`config.mk`:
```
export PLATFORM = ihp-sg13g2
export DESIGN_NAME = s_mem_check
export DESIGN_NICKNAME = d
export VERILOG_FILES = /design/src/rtl/s_mem_check.sv
export SDC_FILE = /design/constraint.sdc
export NUM_CORES = 1
export LEC_CHECK = 0
export BUFFER_PORTS_ARGS = -buffer_cell sg13g2_buf_2
export CAP_MARGIN = 20
export CORE_MARGIN = 24
export CORE_UTILIZATION = 57
export CTS_CLUSTER_DIAMETER = 120
export DETAILED_ROUTE_END_ITERATION = 16
export PLACE_DENSITY_LB_ADDON = 0.08
export REMOVE_ABC_BUFFERS = 1
export SETUP_SLACK_MARGIN = 0.4
export SLEW_MARGIN = 25
export SYNTH_ARGS = -nofsm -noshare
export SYNTH_HDL_FRONTEND = slang
export SYNTH_SLANG_ARGS = --single-unit
```
`constraint.sdc`:
```
create_clock -name clk -period 5.5 [get_ports clk]
set_input_delay 1.1 -clock clk [delete_from_list [all_inputs] [get_ports clk]]
set_output_delay 1.1 -clock clk [all_outputs]
set_load 0.01 [all_outputs]
```
`src/rtl/s_mem_check.sv`:
```
// Read-back checker for the 256x8 S memory: sweeps all addresses and checks
// either the identity fill (S[i]==i) or that the contents form a permutation.
module s_mem_check #(
  parameter int unsigned MEM_LATENCY = 1
) (
  input  logic       clk,
  input  logic       rst_n,
  input  logic       en,
  input  logic       mode,
  output logic       rdy,
  output logic [7:0] addr,
  output logic       rden,
  input  logic [7:0] rddata,
  output logic       pass,
  output logic [7:0] err_addr,
  output logic [7:0] err_data
);

  typedef enum logic [1:0] {StIdle, StRead, StDrain, StDone} state_e;

  state_e           state_q, state_d;
  logic [7:0]       addr_q, addr_d;
  logic             rden_q, rden_d;
  logic             mode_q, mode_d;
  logic [255:0]     seen_q, seen_d;
  logic             err_q, err_d;
  logic             pass_q, pass_d;
  logic [7:0]       err_addr_q, err_addr_d;
  logic [7:0]       err_data_q, err_data_d;
  logic [MEM_LATENCY-1:0] vld_q, vld_d;
  logic [7:0]       idx_q [MEM_LATENCY];
  logic [7:0]       idx_d [MEM_LATENCY];

  logic       start;
  logic       cmp_vld;
  logic [7:0] cmp_idx;
  logic       cmp_err;

  assign rdy      = (state_q == StIdle) || (state_q == StDone);
  assign start    = en && rdy;
  assign addr     = addr_q;
  assign rden     = rden_q;
  assign pass     = pass_q;
  assign err_addr = err_addr_q;
  assign err_data = err_data_q;

  // Oldest stage of the in-flight tracker lines up with rddata.
  assign cmp_vld = vld_q[MEM_LATENCY-1];
  assign cmp_idx = idx_q[MEM_LATENCY-1];
  assign cmp_err = cmp_vld && (mode_q ? seen_q[rddata] : (rddata != cmp_idx));

  always_comb begin
    state_d    = state_q;
    addr_d     = addr_q;
    rden_d     = rden_q;
    mode_d     = mode_q;
    seen_d     = seen_q;
    err_d      = err_q;
    pass_d     = pass_q;
    err_addr_d = err_addr_q;
    err_data_d = err_data_q;

    vld_d[0] = rden_q;
    idx_d[0] = addr_q;
    for (int i = 1; i < MEM_LATENCY; i++) begin
      vld_d[i] = vld_q[i-1];
      idx_d[i] = idx_q[i-1];
    end

    unique case (state_q)
      StRead: begin
        addr_d = addr_q + 8'd1;
        if (addr_q == 8'd255) begin
          rden_d  = 1'b0;
          state_d = StDrain;
        end
      end
      StDone:  state_d = StIdle;
      default: ;
    endcase

    if (cmp_vld) begin
      if (mode_q) seen_d[rddata] = 1'b1;
      if (cmp_err && !err_q) begin
        err_d      = 1'b1;
        err_addr_d = cmp_idx;
        err_data_d = rddata;
      end
      if (cmp_idx == 8'd255) begin
        state_d = StDone;
        pass_d  = !(err_q || cmp_err);
      end
    end

    if (start) begin
      state_d    = StRead;
      addr_d     = 8'd0;
      rden_d     = 1'b1;
      mode_d     = mode;
      seen_d     = '0;
      err_d      = 1'b0;
      pass_d     = 1'b0;
      err_addr_d = 8'd0;
      err_data_d = 8'd0;
    end
  end

  always_ff @(posedge clk) begin
    if (!rst_n) begin
      state_q    <= StIdle;
      addr_q     <= 8'd0;
      rden_q     <= 1'b0;
      mode_q     <= 1'b0;
      seen_q     <= '0;
      err_q      <= 1'b0;
      pass_q     <= 1'b0;
      err_addr_q <= 8'd0;
      err_data_q <= 8'd0;
      vld_q      <= '0;
      for (int i = 0; i < MEM_LATENCY; i++) idx_q[i] <= 8'd0;
    end else begin
      state_q    <= state_d;
      addr_q     <= addr_d;
      rden_q     <= rden_d;
      mode_q     <= mode_d;
      seen_q     <= seen_d;
      err_q      <= err_d;
      pass_q     <= pass_d;
      err_addr_q <= err_addr_d;
      err_data_q <= err_data_d;
      vld_q      <= vld_d;
      for (int i = 0; i < MEM_LATENCY; i++) idx_q[i] <= idx_d[i];
    end
  end

endmodule

```
==> results.md, run 1 <==
* Crit share post-route at 64.3%
* Final TNS setup at 0 ns
* Clk Latency, worst-skew pair at 0.31 ns
* Grt ovf at 0
* Tmin final at 3.53 ns
* Ant. Diodes at 0
* Status: complete, no violations
* Core Area at 0.0438 sq mm
* Gr usage total at 9.83%
* Total CTS buffers at 46
* Vias/cell at 5.95
* Largest net degree at the start of global routing at 9
* Via Count at 10500
* First-pass GRT wire length at 76000 um
* Worst-margin pin slew at 0.911 ns
* Pwr/cell area at 164 mW/mm^2
* Final setup viols at 0
* IO Count at 39
* Syn-to-layout area delta at 17.4%
* Worst Hold Class: flop to flop
* Fin Clk Skew at 0.00749 ns
* Most used DFF post-synth: dfrbpq_1
* CP Class: input pin to flop
* GP Congestion at 0.458
* LEAKAGE at 1.02 uW
* Synth cell count leaders: 341 x nor2_1, 295 x dfrbpq_1, 263 x a21oi_1
* # H-tree levels at 3
* Post-synth top area cell: dfrbpq_1
* Register area share after synthesis at 56.9%
* Syn Std Cell Area at 0.0254 sq mm
* Fmax at 283 MHz
* Critical Path AT at 3.73 ns
* Max Cap Viol at 0
* Worst-path cell chain: buf_2 -> buf_1 -> buf_2 -> buf_1 -> mux4_1 -> mux2_1 -> nand3_1 -> and4_1 -> and4_1 -> nand4_1 -> and4_1 -> buf_1 -> mux2_1
* Final Util at 68.1%
* DRT iter0 DRCs at 580
* Count leader, synth: nor2_1
* Crit Path Max Fanout at 8
* Setup WS pre-CTS at 1.59 ns
* Die Wd at 259 um
* Critical Path Sink Type: flop
* WL per Instance at 28.3 um
* Rows at 55
* Port Buf Inserts at 38
* Startpoint Class: input pin
* DRC errors left at 0
* Share of cells above drive strength 1 at 5.34%
* Syn. warnings at 1
* Placed wire-length estimate at 37100 um
* Dominant cells by area after synthesis: dfrbpq_1 57%, nor2_1 9.7%, a21oi_1 9.4%
* CTS sink count at 295
* Slowest-stage cell, CP: buf_1
* CTS tree: done
* Mapped Avg Cell Area at 18.8 sq um
* Routed Antenna Nets at 0
* Synth top area share at 56.9%
* Rel. slew slack at 63.7%
* Clk slew on worst S/H paths at 0.02 ns
* Min setup slack post-route at 1.97 ns
* Maximum vdd drop at 0.00247 V
* Die height at 259 um
* Number of global-route vias before repair at 10700
* Slowest stage delay, CP at 0.35 ns
* R2r setup slk at 3.47 ns
* Final Hold Fails at 0
* Clock Tree Root: buf_8
* Die area at 0.0671 sq mm
* Post-CTS setup buffer count at 0
* Initial antenna violation count at 0
* Clock buffer depth at 3
* Initial Util at 58.0%
* WP data required at 5.69 ns
* Max-fanout violation count at 0
* Slew Viols, Final at 0
* Post-CTS Resized at 0
* Fill cells at 2077
* Number of library cell types mapped by synthesis at 34
* Well tap count at 0
* DRT Wirelength at 49800 um
* Drt pass-1 iters at 5
* NumNets Final at 1771
* Post-Syn Instances at 1348
* RSZ-0062 raised after global routing: no
* Synthesized flop and latch total at 295
* Hold-fix buffer count after cts at 0
## stage by stage
| step | hold WS, ns | cells | total power (uW) | area, sq um |
|---|---|---|---|---|
| floorplan | 0.259 | 1521 | 3050 | 26300 |
| global placement | 0.270 | 1711 | 3120 | 27800 |
| detailed placement | 0.273 | 1711 | 3130 | 27800 |
| CTS | 0.280 | 1761 | 4910 | 29800 |
| global route | 0.286 | 1761 | 5000 | 29800 |
| finish | 0.278 | 1761 | 4900 | 29800 |
## power breakdown
group | internal (uW) | switching, uW
clock network | 1170 | 622
registers | 2910 | 3.12
logic | 69.5 | 123
total | 4150 | 748
## area by class of cell
type	count	area [sq um]	share of cell area (%)
clock inverter	1	5.44	0.0183
sequential	295	14500	48.5
inverter	8	43.5	0.146
multi-input combinational	923	9710	32.5
tie	295	2140	7.18
clock buffer	49	2030	6.80
timing repair buffer	190	1450	4.87
## per-layer routing
metal,track usage [%],wire [um]
Metal2,23.5,25000
Metal3,16.5,23400
Metal4,0,1400
Metal5,0,19
## flip-flops by register name, summed over array words and instances (netlist names)
register	cells
seen_q	256
addr	8
err_addr	8
err_data	8
idx_q	8
state_q	2
cmp_vld	1
err_q	1
mode_q	1
pass	1
rden	1
## logic make-up (layout without fill, tap and decap cells)
group | Yosys count | count (layout) | synth area share (%)
flops | 295 | 295 | 56.9
other cells | 1 | 295 | 0.0286
buf+inv | 129 | 248 | 4.86
xor+xnor | 16 | 16 | 0.914
compound gates | 295 | 295 | 10.7
mux | 114 | 114 | 10.8
simple gates | 498 | 498 | 15.8
## cell usage in the layout (no fill, tap or decap), drive strengths merged, types with 18 or more instances in the layout
cell | netlist | final
nor2 | 341 | 341
dfrbpq | 295 | 295
tiehi | 1 | 295
a21oi | 263 | 263
buf | 121 | 239
mux2 | 80 | 80
and2 | 41 | 41
mux4 | 34 | 34
o21ai | 20 | 20
nor3 | 18 | 18
## critical path, delay by kind of cell
family | cells | cell delay (ns)
mux | 3 | 0.63
buf+inv | 5 | 1.21
simple gates | 5 | 0.76
## worst paths after layout
path                                   from           to  cells after the start
worst max-delay path              rddata[0]  err_data[1]                     13
worst min-delay path            seen_q[105]  seen_q[105]                      2
worst min register to register  seen_q[105]  seen_q[105]                      2
worst max register to register   state_q[1]  seen_q[157]                     11
Note: power is estimated with default switching activity, not from simulation.
==> inputs of run 2 (changes only) <==
--- a/config.mk
+++ b/config.mk
@@ -5,10 +5,11 @@
 export SDC_FILE = /design/constraint.sdc
 export NUM_CORES = 1
 export LEC_CHECK = 0
+export ABC_AREA = 1
 export BUFFER_PORTS_ARGS = -buffer_cell sg13g2_buf_2
 export CAP_MARGIN = 20
 export CORE_MARGIN = 24
-export CORE_UTILIZATION = 57
+export CORE_UTILIZATION = 56
 export CTS_CLUSTER_DIAMETER = 120
 export DETAILED_ROUTE_END_ITERATION = 16
 export PLACE_DENSITY_LB_ADDON = 0.08
==> constraint.sdc (replaced) <==
create_clock -name clk -period 3.15 [get_ports clk]
set_input_delay 0.63 -clock clk [delete_from_list [all_inputs] [get_ports clk]]
set_output_delay 0.63 -clock clk [all_outputs]
set_load 0.01 [all_outputs]
==> results.md, run 2 <==
* Rel. slew slack at 81.7% (was 63.7%)
* Clk slew on worst S/H paths at 0.02 ns (about the same)
* Placed Cells at 2172 (was 1711)
* Max-fanout violation count at 0 (unchanged)
* Register area share after synthesis at 53.4% (was 56.9%)
* Mapped Avg Cell Area at 15.3 sq um (was 18.8 sq um)
* Clk pwr share at 36.6% (about the same)
* Dominant cells by area after synthesis: dfrbpq_1 53%, nor2_1 12%, nand2_1 8.8% (was dfrbpq_1 57%, nor2_1 9.7%, a21oi_1 9.4%)
* Initial Util at 57.2% (was 58.0%)
* Max Cap Viol at 0 (unchanged)
* Layout Cells excl Fill at 2222 (was 1761)
* Ant. Diodes at 0 (unchanged)
* Share of cells above drive strength 1 at 10.7% (was 5.34%)
* Commonest non-fill, non-tap cell in the layout: nor2_1 (unchanged)
* Comb pwr share at 3.8% (was 3.9%)
* Syn Std Cell Area at 0.0271 sq mm (was 0.0254 sq mm)
* Largest net degree at the start of global routing at 9 (unchanged)
* Number of library cell types mapped by synthesis at 30 (was 34)
* Most flops, register: seen_q (unchanged)
* Metal3 GRT Util at 16.3% (was 16.5%)
* DRT iter0 DRCs at 695 (was 580)
* Routed Antenna Nets at 0 (unchanged)
* Final setup viols at 0 (unchanged)
* First-pass GRT wire length at 86900 um (was 76000 um)
* Post-Syn Instances at 1766 (was 1348)
* Post-CTS setup buffer count at 0 (unchanged)
* Final Hold Fails at 0 (unchanged)
* Grt ovf at 0 (unchanged)
* CTS tree: done (unchanged)
* Flop pwr share at 59.6% (was 59.5%)
* Die height at 268 um (was 259 um)
* Drt pass-1 iters at 4 (was 5)
* IO Count at 39 (unchanged)
* Fmax at 388 MHz
* Core Area at 0.0473 sq mm (was 0.0438 sq mm)
* # H-tree levels at 3 (unchanged)
* Worst Hold Class: flop to flop (unchanged)
* Critical Path AT at 2.76 ns (was 3.73 ns)
* Commonest non-fill, non-tap cells in the layout: 438 x nor2_1, 328 x nand2_1, 295 x dfrbpq_1, 295 x tiehi, 260 x a21oi_1 (was 341 x nor2_1, 295 x dfrbpq_1, 295 x tiehi)
* Startpoint Class: input pin (unchanged)
* Global-route Metal4 utilization at 0.0417% (was 0%)
* Rows at 57 (was 55)
* Pwr/cell area at 272 mW/mm^2 (was 164 mW/mm^2)
* Sw Ratio at 15.6% (was 15.2%)
* Synthesized flop and latch total at 295 (unchanged)
* Clock buffer depth at 3 (unchanged)
* Final Total Pwr at 8560 uW (was 4900 uW)
* Die area at 0.0717 sq mm (was 0.0671 sq mm)
* Hold Slack at 0.279 ns (was 0.278 ns)
* Via Count at 12600 (was 10500)
* Placed cell area at 0.0294 sq mm (was 0.0278 sq mm)
* LEAKAGE at 1.13 uW (was 1.02 uW)
* DRT Wirelength at 56100 um (was 49800 um)
* Worst-margin pin slew at 0.460 ns (was 0.911 ns)
* CTS sink count at 295 (unchanged)
* Fin Clk Skew at 0.0138 ns (was 0.00749 ns)
* Post-synth top area cell: dfrbpq_1 (unchanged)
* DRC errors left at 0 (unchanged)
* Total CTS buffers at 46 (unchanged)
* NumNets Final at 2232 (was 1771)
* GR Layer Usage Metal2 at 25.5% (was 23.5%)
* Critical Path Sink Type: flop (unchanged)
* Vias/cell at 5.66 (was 5.95)
* Gr usage total at 10.2% (was 9.83%)
* WL per Instance at 25.3 um (was 28.3 um)
* GP Congestion at 0.466 (was 0.458)
* Synth top area share at 53.4% (was 56.9%)
* Slew Viols, Final at 0 (unchanged)
* GRT Max-Usage Layer: Metal2 (unchanged)
* CP Class: input pin to flop (unchanged)
* Crit Path Max Fanout at 8 (unchanged)
* Number of global-route vias before repair at 12700 (was 10700)
* Syn-to-layout area delta at 16.3% (was 17.4%)
* RSZ-0062 raised after global routing: no (unchanged)
* Port Buf Inserts at 38 (unchanged)
* Most used DFF post-synth: dfrbpq_1 (unchanged)
* Clock Tree Root: buf_8 (unchanged)
* Design Area, Final at 0.0315 sq mm (was 0.0298 sq mm)
* Status: complete, no violations (unchanged)
* Clk Latency, worst-skew pair at 0.31 ns (about the same)
* Net Sw Power at 1340 uW (was 748 uW)
* Initial antenna violation count at 0 (unchanged)
* WP data required at 3.34 ns (was 5.69 ns)
* Crit share post-route at 81.8%
* Synth cell count leaders: 438 x nor2_1, 328 x nand2_1, 295 x dfrbpq_1 (was 341 x nor2_1, 295 x dfrbpq_1, 263 x a21oi_1)
* Tmin final at 2.58 ns
* Power Internal at 7220 uW (was 4160 uW)
* Syn. warnings at 1 (unchanged)
* Maximum vdd drop at 0.0104 V (was 0.00247 V)
* Placed wire-length estimate at 42200 um (was 37100 um)
* Count leader, synth: nor2_1 (unchanged)
* Hold-fix buffer count after cts at 0 (unchanged)
* Die Wd at 268 um (was 259 um)
* Well tap count at 0 (unchanged)
* Largest register FFs at 256 (unchanged)
==> run 2: logic make-up (layout without fill, tap and decap cells) <==
family,count (synthesis),after routing,synth area share (%)
AOI/OAI and AO/OA,282,282,9.49
buffers and inverters,182,344,7.18
xor gates and xnor gates,1,1,0.0536
other,1,295,0.0268
and+or+nand+nor,1005,1005,29.8
DFF,295,295,53.4
==> run 2: what timing repair did <==
| action | in CTS | in global routing |
|---|---|---|
| setup endpoints to repair | 0 | 1 |
| endpoints found under the hold margin | 0 | 0 |
| gates resized for setup | 0 | 2 |
==> run 2: per-stage QoR <==
stage,utilization [%],TNS (ns),setup WS [ns]
6_report,66.6,0,0.574
5_1_grt,66.6,0,0.404
4_1_cts,66.6,0,0.622
3_5_place_dp,62.3,0,0.283
3_3_place_gp,62.3,0,0.357
2_1_floorplan,-,-126.69,-0.554
==> run 2: final timing paths <==
check,from,to,slack [ns],depth (start not counted)
min reg2reg,seen_q[87],seen_q[87],0.28,2
max,rddata[0],err_addr[0],0.57,23
max reg2reg,state_q[1],seen_q[129],1.25,13
min,seen_q[87],seen_q[87],0.28,2
==> run 2: layout make-up <==
type | count | area, sq um
clock buffers | 49 | 2030
fillers | 2398 | 15800
inverters | 61 | 354
flip-flops and latches | 295 | 14500
tie cells | 295 | 2140
repair buffers | 233 | 1840
multi-input cells | 1288 | 10700
clock inverters | 1 | 5.44
==> run 2: power by group through the flow <==
| stage | clock [uW] | sequential, uW | combinational (uW) |
|---|---|---|---|
| 3_3_place_gp | 0 | 5140 | 314 |
| 5_1_grt | 3290 | 5100 | 363 |
| 2_1_floorplan | 0 | 5140 | 163 |
| 4_1_cts | 3160 | 5100 | 318 |
| 3_5_place_dp | 0 | 5140 | 317 |
| 6_report | 3130 | 5100 | 327 |
==> run 2: metal layers <==
metal	vias to the layer above	share of wire (%)	routed length, um
Metal3	383	44	24700
Metal4	8	4.3	2410
Metal1	6493	-	-
Metal5	-	0.17	93
Metal2	5683	52	28900
==> run 2: critical path, stage by stage <==
cell	delay [ns]
buf_2	0.13
buf_4	0.17
inv_8	0.03
nor2_2	0.17
buf_4	0.19
buf_2	0.16
nand2_1	0.08
nand2_1	0.05
nor2_1	0.05
nor2_1	0.07
nor2_1	0.07
nand2_2	0.04
nand2_1	0.06
nand2_1	0.07
nor2_1	0.05
nor2b_2	0.05
nor2_2	0.04
nand2_2	0.06
buf_1	0.16
buf_1	0.18
nand4_1	0.15
nand2_1	0.07
nor2b_2	0.03
==> inputs of run 3 (changes only) <==
==> constraint.sdc (replaced) <==
create_clock -name clk -period 2.3 [get_ports clk]
set_input_delay 0.46 -clock clk [delete_from_list [all_inputs] [get_ports clk]]
set_output_delay 0.46 -clock clk [all_outputs]
set_load 0.01 [all_outputs]
==> results.md, run 3 (synthesis gave the netlist of run 2 again) <==
* WP data required at 2.48 ns (was 3.34 ns)
* GP Congestion at 0.468 (was 0.466)
* Critical Path AT at 2.03 ns (was 2.76 ns)
* Slew Viols, Final at 0 (unchanged)
* Gr usage total at 10.6% (was 10.2%)
* Number of global-route vias before repair at 12900 (was 12700)
* Core Area at 0.0473 sq mm (unchanged)
* Pwr/cell area at 362 mW/mm^2 (was 272 mW/mm^2)
* Final Hold Fails at 0 (unchanged)
* Initial Util at 57.2% (unchanged)
* Worst Hold End: seen_q[229] (was seen_q[87])
* Die height at 268 um (unchanged)
* Routed Antenna Nets at 0 (unchanged)
* Total CTS buffers at 46 (unchanged)
* Hold wc startpoint: seen_q[229] (was seen_q[87])
* DRT Wirelength at 58800 um (was 56100 um)
* Final Util at 69.3% (was 66.6%)
* Crit Path Max Fanout at 8 (unchanged)
* CP Class: input pin to flop (unchanged)
* Commonest non-fill, non-tap cell in the layout: nor2_1 (unchanged)
* Largest register FFs at 256 (unchanged)
* Via Count at 12800 (was 12600)
* Most flops, register: seen_q (unchanged)
* Ant. Diodes at 0 (unchanged)
* Die Wd at 268 um (unchanged)
* Largest net degree at the start of global routing at 9 (unchanged)
* Maximum vdd drop at 0.00611 V (was 0.0104 V)
* Clock buffer depth at 3 (unchanged)
* Startpoint Class: input pin (unchanged)
* Final setup viols at 0 (unchanged)
* Placed wire-length estimate at 43800 um (was 42200 um)
* CTS tree: done (unchanged)
* Fin Clk Skew at 0.00781 ns (was 0.0138 ns)
* Critical Path Sink Type: flop (unchanged)
* Fmax at 540 MHz
* Hold path depth at 2 (unchanged)
* Cells on worst reg2reg path at 6 (was 13)
* Well tap count at 0 (unchanged)
* IO Count at 39 (unchanged)
* DRC errors left at 0 (unchanged)
* Syn-to-layout area delta at 21.0% (was 16.3%)
* Clk Latency, worst-skew pair at 0.31 ns (about the same)
* Port Buf Inserts at 38 (unchanged)
* DRT iter0 DRCs at 815 (was 695)
* Vias/cell at 5.61 (was 5.66)
* Max-fanout violation count at 0 (unchanged)
* CTS sink count at 295 (unchanged)
* WL per Instance at 25.9 um (was 25.3 um)
* Share of cells above drive strength 1 at 14.8% (was 10.7%)
* First-pass GRT wire length at 89800 um (was 86900 um)
* NumNets Final at 2283 (was 2232)
* Worst Hold Class: flop to flop (unchanged)
* Drt pass-1 iters at 5 (was 4)
* LEAKAGE at 1.08 uW (was 1.13 uW)
* Grt ovf at 0 (unchanged)
* Critical R2R Capture: seen_q[178] (was seen_q[129])
* RSZ-0062 raised after global routing: no (unchanged)
* Tmin final at 1.85 ns
* Clock Tree Root: buf_8 (unchanged)
* RR Startpoint: mode_q (was state_q[1])
* Final Total Pwr at 11800 uW (was 8560 uW)
* Worst-margin pin slew at 0.424 ns (was 0.460 ns)
* Crit share post-route at 80.4%
* Rows at 57 (unchanged)
* Initial antenna violation count at 0 (unchanged)
* Status: complete, no violations (unchanged)
* Max Cap Viol at 0 (unchanged)
* Die area at 0.0717 sq mm (unchanged)
* Final TNS setup at 0 ns (unchanged)
* Rel. slew slack at 83.1% (was 81.7%)
* Commonest non-fill, non-tap cells in the layout: 414 x nor2_1, 319 x nand2_1, 295 x dfrbpq_1, 295 x tiehi, 260 x a21oi_1 (was 438 x nor2_1, 328 x nand2_1, 295 x dfrbpq_1, 295 x tiehi, 260 x a21oi_1)
* R2r setup slk at 0.64 ns (was 1.25 ns)
* Clk slew on worst S/H paths at 0.03 ns (was 0.02 ns)
* # H-tree levels at 3 (unchanged)
-- run 3: changes by cell type in the layout (fill, tap and decap cells not counted) --
cell     change
nor2_2      +24
buf_4       +14
inv_4        +1
nand2_1      -9
buf_8       +40
buf_2       +11
inv_1        -1
nand2_2      +9
buf_1       -14
nor2_1      -24
-- run 3: routing by layer --
layer | part of all wire (%) | vias to the layer above | GRT usage, % | routed length [um]
Metal1 | - | 6591 | - | -
Metal2 | 51 | 5779 | 25.9 | 30300
Metal3 | 44 | 383 | 17.1 | 25800
Metal4 | 4.6 | 5 | 0.483 | 2680
Metal5 | 0.080 | - | 0 | 47
-- run 3: final cells by class --
type,instances,area [sq um]
Timing Repair Buffer,284,2980
Multi-Input combinational cell,1288,10800
Clock buffer,49,2030
Sequential cell,295,14500
Clock inverter,1,5.44
Inverter,61,359
Tie cell,295,2140
Fill cell,2342,14500
-- run 3: worst max path at each step --
stage	start	to	slack (ns)	cells past startpoint
after floorplan	state_q[1]	addr[5]	-1.23	9
after global placement	rddata[1]	err_data[7]	-0.003	20
after detailed placement	rddata[0]	err_data[3]	-0.13	20
final	rddata[1]	err_addr[2]	0.45	21
after CTS	rddata[0]	err_data[5]	0.40	22
after global routing	rddata[0]	err_data[3]	0.38	23
-- run 3: stage by stage --
| stage | setup WS [ns] | instances | area, sq um | hold slack (ns) |
|---|---|---|---|---|
| after floorplan | -1.23 | 1939 | 27600 | 0.262 |
| after global placement | -0.00329 | 2214 | 30300 | 0.271 |
| after detailed placement | -0.130 | 2216 | 30300 | 0.274 |
| after CTS | 0.403 | 2269 | 32400 | 0.281 |
| after global routing | 0.380 | 2273 | 32700 | 0.290 |
| final | 0.450 | 2273 | 32700 | 0.278 |
-- run 3: power breakdown --
group	switching, uW	internal (uW)
registers	9.00	6980
clock network	1510	2810
logic	356	189
total	1870	9970
-- run 3: critical path, stage by stage --
cell and delay (ns):
buf_8 0.07, buf_4 0.11, buf_8 0.10, buf_8 0.07
nand3_1 0.04, nand2_1 0.06, nor2_1 0.09, nor2_1 0.07
nor2_1 0.09, nand2_2 0.07, nand2_1 0.05, nand2_1 0.08
nor2_2 0.07, nor2_2 0.04, nor2_2 0.06, nand2_2 0.10
buf_8 0.11, buf_4 0.09, nand4_1 0.05, nand2_1 0.09
nor2b_2 0.06
-- run 3: timing repair --
action	in CTS	in global routing
pin swaps	1	7
setup buffers	3	4
hold buffers	0	0
gates resized for setup	10	50
endpoints found under the setup margin	29	64
endpoints found under the hold margin	0	0
